--- config.mk ---
export PLATFORM = ihp-sg13g2
export DESIGN_NAME = delay_sum_beamformer
export DESIGN_NICKNAME = d
export VERILOG_FILES = /design/src/rtl/delay_sum_beamformer.sv
export SDC_FILE = /design/constraint.sdc
export NUM_CORES = 2
export LEC_CHECK = 0
export BUFFER_PORTS_ARGS = -buffer_cell sg13g2_buf_2
export CAP_MARGIN = 20
export CORE_UTILIZATION = 50
export CTS_BUF_LIST = sg13g2_buf_8
export DETAILED_ROUTE_END_ITERATION = 10
export PLACE_DENSITY = 0.76
export SLEW_MARGIN = 20
export SYNTH_ARGS = -nofsm -noshare
export SYNTH_HDL_FRONTEND = slang
export SYNTH_SLANG_ARGS = --single-unit
--- constraint.sdc ---
create_clock -name clk -period 2.6 [get_ports clk]
set_input_delay 0.26 -clock clk [delete_from_list [all_inputs] [get_ports clk]]
set_output_delay 0.26 -clock clk [all_outputs]
set_load 0.02 [all_outputs]
--- src/rtl/delay_sum_beamformer.sv ---
// delay_sum_beamformer
//   Multi-channel delay-and-sum core. Each accepted frame carries one signed
//   sample per channel. Every channel is delayed by its own programmable
//   number of frames through a circular history buffer. The delayed samples
//   are then summed at full precision in a two-stage pipeline.
//
// Ports:
//   clk          rising-edge clock for all logic
//   reset        synchronous, active-high reset
//   sample_in    input frame, channel c at [c*SAMPLE_WIDTH +: SAMPLE_WIDTH]
//   sample_valid frame present on sample_in
//   sample_ready core accepts a frame this cycle
//   cfg_we       delay register write enable
//   cfg_channel  channel whose delay is written (out-of-range writes ignored)
//   cfg_delay    new delay in frames
//   sum_out      signed sum of the delayed samples (registered)
//   sum_valid    sum_out holds a result (registered)
//   sum_ready    downstream accepts sum_out
module delay_sum_beamformer #(
    parameter int NUM_CHANNELS = 4,
    parameter int SAMPLE_WIDTH = 16,
    parameter int DEPTH        = 16,
    localparam int CW          = $clog2(NUM_CHANNELS),
    localparam int DW          = $clog2(DEPTH),
    localparam int SUM_WIDTH   = SAMPLE_WIDTH + CW,
    localparam int CFG_W       = (CW > 0) ? CW : 1
) (
    input  logic                                 clk,
    input  logic                                 reset,
    input  logic [NUM_CHANNELS*SAMPLE_WIDTH-1:0] sample_in,
    input  logic                                 sample_valid,
    output logic                                 sample_ready,
    input  logic                                 cfg_we,
    input  logic [CFG_W-1:0]                     cfg_channel,
    input  logic [DW-1:0]                        cfg_delay,
    output logic [SUM_WIDTH-1:0]                 sum_out,
    output logic                                 sum_valid,
    input  logic                                 sum_ready
);

    logic                    advance_s;
    logic                    accept_s;
    logic                    cfg_hit_s;
    logic [DW-1:0]           wr_ptr_r;
    logic [DW-1:0]           delay_r   [NUM_CHANNELS];
    logic [SAMPLE_WIDTH-1:0] hist_r    [NUM_CHANNELS][DEPTH];
    logic [DW-1:0]           rd_addr_s [NUM_CHANNELS];
    logic [SAMPLE_WIDTH-1:0] tap_s     [NUM_CHANNELS];
    logic                    s1_valid_r;
    logic [SAMPLE_WIDTH-1:0] s1_data_r [NUM_CHANNELS];
    logic [SUM_WIDTH-1:0]    sum_s;
    logic [SUM_WIDTH-1:0]    sum_out_r;
    logic                    sum_valid_r;

    // The whole pipeline moves together; an empty or draining output lets it advance.
    assign advance_s    = ~sum_valid_r | sum_ready;
    assign sample_ready = advance_s & ~reset;
    assign accept_s     = sample_valid & sample_ready;
    // Widen by one bit so the range test stays meaningful for power-of-two channel counts.
    assign cfg_hit_s    = cfg_we & ({1'b0, cfg_channel} < (CFG_W+1)'(NUM_CHANNELS));

    assign sum_out   = sum_out_r;
    assign sum_valid = sum_valid_r;

    // Delayed sample selection: delay 0 bypasses memory, since that slot is written by this very frame.
    always_comb begin
        for (int c = 0; c < NUM_CHANNELS; c++) begin
            rd_addr_s[c] = wr_ptr_r - delay_r[c];
            if (delay_r[c] == {DW{1'b0}}) begin
                tap_s[c] = sample_in[c*SAMPLE_WIDTH +: SAMPLE_WIDTH];
            end else begin
                tap_s[c] = hist_r[c][rd_addr_s[c]];
            end
        end
    end

    // Full-precision adder tree input: sign-extend each staged sample and accumulate.
    always_comb begin
        sum_s = {SUM_WIDTH{1'b0}};
        for (int c = 0; c < NUM_CHANNELS; c++) begin
            sum_s = sum_s + {{CW{s1_data_r[c][SAMPLE_WIDTH-1]}}, s1_data_r[c]};
        end
    end

    // History buffer and write pointer; the pointer wraps naturally at DEPTH.
    always_ff @(posedge clk) begin
        if (reset) begin
            wr_ptr_r <= {DW{1'b0}};
            for (int c = 0; c < NUM_CHANNELS; c++) begin
                for (int d = 0; d < DEPTH; d++) begin
                    hist_r[c][d] <= {SAMPLE_WIDTH{1'b0}};
                end
            end
        end else if (accept_s) begin
            wr_ptr_r <= wr_ptr_r + DW'(1'b1);
            for (int c = 0; c < NUM_CHANNELS; c++) begin
                hist_r[c][wr_ptr_r] <= sample_in[c*SAMPLE_WIDTH +: SAMPLE_WIDTH];
            end
        end
    end

    // Per-channel delay registers; writes land at the edge, so a coincident frame still sees the old delay.
    always_ff @(posedge clk) begin
        if (reset) begin
            for (int c = 0; c < NUM_CHANNELS; c++) begin
                delay_r[c] <= {DW{1'b0}};
            end
        end else if (cfg_hit_s) begin
            delay_r[cfg_channel] <= cfg_delay;
        end
    end

    // Two-stage pipeline: S1 stages the delayed samples, S2 registers their sum.
    always_ff @(posedge clk) begin
        if (reset) begin
            s1_valid_r  <= 1'b0;
            sum_valid_r <= 1'b0;
            sum_out_r   <= {SUM_WIDTH{1'b0}};
            for (int c = 0; c < NUM_CHANNELS; c++) begin
                s1_data_r[c] <= {SAMPLE_WIDTH{1'b0}};
            end
        end else if (advance_s) begin
            s1_valid_r  <= accept_s;
            sum_valid_r <= s1_valid_r;
            if (accept_s) begin
                for (int c = 0; c < NUM_CHANNELS; c++) begin
                    s1_data_r[c] <= tap_s[c];
                end
            end
            if (s1_valid_r) begin
                sum_out_r <= sum_s;
            end
        end
    end

endmodule

Yosys cells after proc, flatten, opt, wreduce, memory -nomap -nowiden --
Memory sizes are Yosys's and may differ from the RTL's. Cells that the tools add are included.
Word-level totals: register bits after elaboration 24, bits in writable memories 1104, input port bits 75, output and inout port bits 20, logic and storage cells 2126, memories 3
Cells by class: add/subtract/negate cells 8, $lt $le $gt $ge 6, multiplexer cells 1060, bitwise logic cells 1038, reductions and logical operators 7
Memories:
- hist_r | depth 4, bits a word 256, read ports 4, clocked after memory_dff 0, write ports 4, line 46 | logic [SAMPLE_WIDTH-1:0] hist_r [NUM_CHANNELS][DEPTH];
- s1_data_r | depth 4, bits a word 16, read ports 4, clocked after memory_dff 0, write ports 4, line 50 | logic [SAMPLE_WIDTH-1:0] s1_data_r [NUM_CHANNELS];
- delay_r | depth 4, bits a word 4, read ports 4, clocked after memory_dff 0, write ports 4, line 45 | logic [DW-1:0] delay_r [NUM_CHANNELS];
Operator list (count):
- 2-to-1 mux 1 bit | 1035
- bitwise OR 1 bit | 1029
- 2-to-1 mux 16 bit | 17
- binary-select mux 16 bit (select 4 bit) | 4
- 2-to-1 mux 256 bit | 1
- demux 16 bit (select 4 bit) | 1
- >= comparator 5 bit (second input constant) | 5
- NOT 4 -> 5 bit | 5
- adder 17 x 16 -> 18 bit | 1
- adder 18 bit | 1
- adder 16 x 16 -> 17 bit | 1
- zero test 4 bit | 4
- subtractor 4 bit | 4
- less-than comparator 5 x 1 -> 1 bit (second input constant) | 1
- adder 4 x 1 -> 4 bit (second input constant) | 1
- 2-to-1 mux 4 bit | 1
- OR reduction 4 bit | 1
- bitwise AND 1 bit | 2
- 2-to-1 mux 2 bit | 1
- NOT 1 bit | 2
- AND reduction 2 bit | 1
- logical AND 1 bit | 1

Longest topological paths before layout --
word-level depth 9, depth in mapped cells 19, depth with buffers taken out 13

Worst setup path after synthesis --
OpenSTA, ideal clock, no wires.
kind flip-flop to flip-flop, start point mem s1_data_r[1][5], end point reg sum_out_r[16] (netlist: sum_out[16]), setup time 0.118 ns, data arrival time 2.046 ns, required time 2.482 ns, path slack 0.436 ns, cell stages (with the launch flop) 17, path buffers 3, clock period less this slack 2.164 ns, path through dfrbpq_1 -> buf_16 -> xor2_1 -> xor2_1 -> a22oi_1 -> buf_4 -> nor2_1 -> o21ai_1 -> a221oi_1 -> a221oi_1 -> buf_2 -> a21oi_2 -> o21ai_1 -> a221oi_1 -> nor3_2 -> or3_1 -> and4_1
RTL lines:
- start: declaration | line 50
- end signal: assignment | line 118 | sum_out_r <= {SUM_WIDTH{1'b0}};
- end signal: assignment | line 131 | sum_out_r <= sum_s;
- end: declaration | line 52 | logic [SUM_WIDTH-1:0] sum_out_r;

==> results by group <==
Outcome
  • Status: complete, but fails checks
  • Failing checks: max-fanout violations

Placement
  • GP Congestion: approximately 0.5
  • Post-Place Worst Slack: -0.0406 ns
  • Count of input and output buffers: between 90 and 100
  • HPWL after DPL: around 170000 µm

Logic synthesis
  • Sequential area share after synthesis: 0.532
  • Commonest register cell after synthesis: dfrbpq_1
  • Synthesis-stage register bit count: approximately 1100
  • Warnings, synthesis: 1
  • Cells after synthesis: roughly 5900
  • Synthesized area: 104000 µm²
  • Netlist cell types: 34
  • Syn avg cell area: around 18 µm²

Power
  • Overall power: ~38000 µW
  • Peak VDD IR: about 12 mV
  • PwrDens: roughly 320 nW/µm²
  • Clk pwr share: 0.272
  • Internal power: 31600 µW
  • Pleak: 6.04 µW
  • Sequential power share: 0.631
  • Sw power: 6660 µW
  • Sw frac: 0.174
  • Combinational Power Share: 0.097

Floorplanning
  • Top-level I/O count: 95
  • Tap cells: 0
  • Die Y: 491 µm
  • Starting density of the core: 0.503
  • Die area: ~240000 µm²
  • Core area: between 200000 and 250000 µm²
  • Die Span X: slightly below 500 µm
  • FP Rows: 120

Drt
  • Post-route ant nets: 0
  • Via density: 6.20
  • DR vias: 46000
  • DR pass1 iterations: 5
  • Drc violations: 0
  • Drt total wl: about 230000 µm
  • Wire per inst: 30.7 µm
  • Initial drt markers: around 2900

Timing
  • Final hold violation count: 0
  • Final worst path period need: 2.43 ns
  • Least-Margin Pin Slew: about 0.96 ns
  • Pins over their fanout limit: 1
  • Peak Freq: between 400 and 500 MHz
  • Max Slew Vio Count: 0
  • Setup ws final: around 0.17 ns
  • Setup Skew: around 0.017 ns
  • Setup Viol. Count Final: 0
  • Hold slack: approximately 0.094 ns
  • Rel. slew slack: 0.618
  • Fin crit share: 0.933

Clock network
  • Insertion delay to the later sink of the worst-skew pair: 0.47 ns
  • CTS tree: done
  • Clk buf depth: 4
  • CTS clk-pin slew, worst paths: around 0.030 ns
  • # clock sinks: ~1100
  • Root buf cell: buf_8
  • # H-tree levels: 5
  • Inserted Clock Buffers: ~190

Final layout
  • Nets: approximately 7500
  • Fraction of layout cells with a size suffix above 1: 0.0606
  • Diode count: 0
  • P&R area growth vs syn: 14.9%
  • Number of fill cells: 10600

Worst hold path
  • Hold path cells: 3
  • HP Class: input pin to flip-flop

Setup path
  • Critical path endpoint category: flip-flop
  • Crit path kind: flip-flop to flip-flop
  • Crit path max fanout: 6
  • Setup crit start kind: flip-flop
  • Worst Path Arrival: around 2.8 ns
  • Critical path required time: around 2.9 ns
  • Cell depth of the worst flop-to-flop path: 15

Run
  • Maxcap violations: 0

Global route
  • GR Util All Layers: 0.119
  • Vias in the first global route: around 46000
  • First-pass GRT wire length: approximately 340000 µm
  • Initial antenna violation count: 0
  • Largest net degree at the start of global routing: 17
  • GRT overflow: 0
==> cells in the mapped netlist (23+ instances only) <==
library cell	instances	area (µm²)
nand3_1	80	726
inv_1	24	131
a21oi_1	619	5620
nor2b_1	82	744
xnor2_1	81	1180
buf_1	656	4760
o21ai_1	631	5720
and2_1	62	562
nand2_1	1857	13500
nor2_1	98	711
mux4_1	320	12200
buf_2	33	299
xor2_1	23	334
dfrbpq_1	1128	55300
nand2b_1	38	345
==> power groups by stage <==
stage / clock (µW) / sequential (µW) / combinational [µW]
after detailed placement: 0 / 24400 / 3600
after global placement: 0 / 24400 / 3560
after floorplan: 0 / 24300 / 2790
final: 10400 / 24100 / 3720
after CTS: 10400 / 24100 / 3630
after global routing: 11000 / 24100 / 3970
==> layout by cell type (no fill, tap or decap), types with 5 or more instances in the layout <==
cell type,instances
o21ai_1,631
nor2_1,97
and3_1,12
buf_1,676
nand3_1,80
nor4_1,7
a22oi_1,7
dfrbpq_1,1124
nor2b_1,82
or2_1,11
buf_2,193
nand2_1,1855
buf_8,217
or3_1,5
mux2_1,21
a221oi_1,14
tiehi,1128
nor3_1,19
a21oi_1,618
and2_1,62
xnor2_1,81
xor2_1,23
a21o_1,13
mux4_1,320
inv_1,27
buf_4,19
nand2b_1,38
dlygate4sd3_1,22
==> per-layer routing <==
metal / up-vias / wire length [µm] / track usage
Metal1: 23000 / - / -
Metal4: 22 / 12300 / 0.00618
Metal5: - / 469 / 0.000811
Metal2: 21500 / 111000 / 0.281
Metal3: 1526 / 104000 / 0.197
==> cell families (layout without fill, tap and decap cells) <==
kind of cell / after synthesis / after routing / synth area share
compound gates: 1287 / 1287 / 0.114
other cells: 1 / 1128 / 0.0000699
flops: 1128 / 1128 / 0.532
buf+inv: 718 / 1155 / 0.0513
simple gates: 2286 / 2286 / 0.167
xor+xnor: 104 / 104 / 0.0145
mux: 341 / 341 / 0.121
==> what timing repair did <==
item	in CTS	in global routing
setup buffers	1	13
endpoints found under the setup margin	1	7
cloned	0	0
gates resized for setup	0	14
pin swaps	1	13
hold endpoints to repair	70	1
hold buffers	21	1
==> sequential cells by signal (all words and copies together) (netlist names) <==
register,count
delay_r,16
sum_out,18
wr_ptr_r,4
sum_valid,1
hist_r,1024
s1_valid_r,1
s1_data_r,64
==> cell type report <==
type,count,area (µm²),share of cell area
flip-flops and latches,1128,55300,0.463
tie cells,1128,8190,0.0686
clock inverters,4,27.2,0.000228
multi-input cells,4018,43300,0.363
repair buffers,922,7580,0.0635
clock buffers,205,4840,0.0405
inverters,24,131,0.00110
==> worst max-delay path, stage by stage (launching register included) <==
cell	delay, ns
dfrbpq_2	0.20
xor2_1	0.20
a221oi_1	0.12
a22oi_1	0.27
buf_1	0.14
o21ai_1	0.07
o21ai_1	0.05
a221oi_1	0.12
a221oi_1	0.26
a21oi_2	0.16
buf_2	0.12
nor3_2	0.12
nor4_1	0.08
nor3_2	0.13
or3_1	0.11
and4_1	0.15
==> per-stage QoR <==
step           instance area, µm²  cells  setup TNS (ns)   util
2_1_floorplan              112000   6992               0      -
3_3_place_gp               114000   7183               0  0.552
4_1_cts                    119000   7415               0  0.577
6_report                   119000   7429               0  0.578
5_1_grt                    119000   7429         -0.0271  0.578
3_5_place_dp               114000   7184         -0.0406  0.552
==> worst paths after layout <==
| check | from | endpoint | slack (ns) |
|---|---|---|---|
| worst max register to register | s1_data_r[2][5] | sum_out[16] | 0.17 |
| worst max-delay path | s1_data_r[2][5] | sum_out[16] | 0.17 |
| worst min-delay path | sample_in[61] | s1_data_r[3][13] | 0.09 |
| worst min register to register | hist_r[1][158] | hist_r[1][158] | 0.28 |
Note: power is estimated with default switching activity, not from simulation.
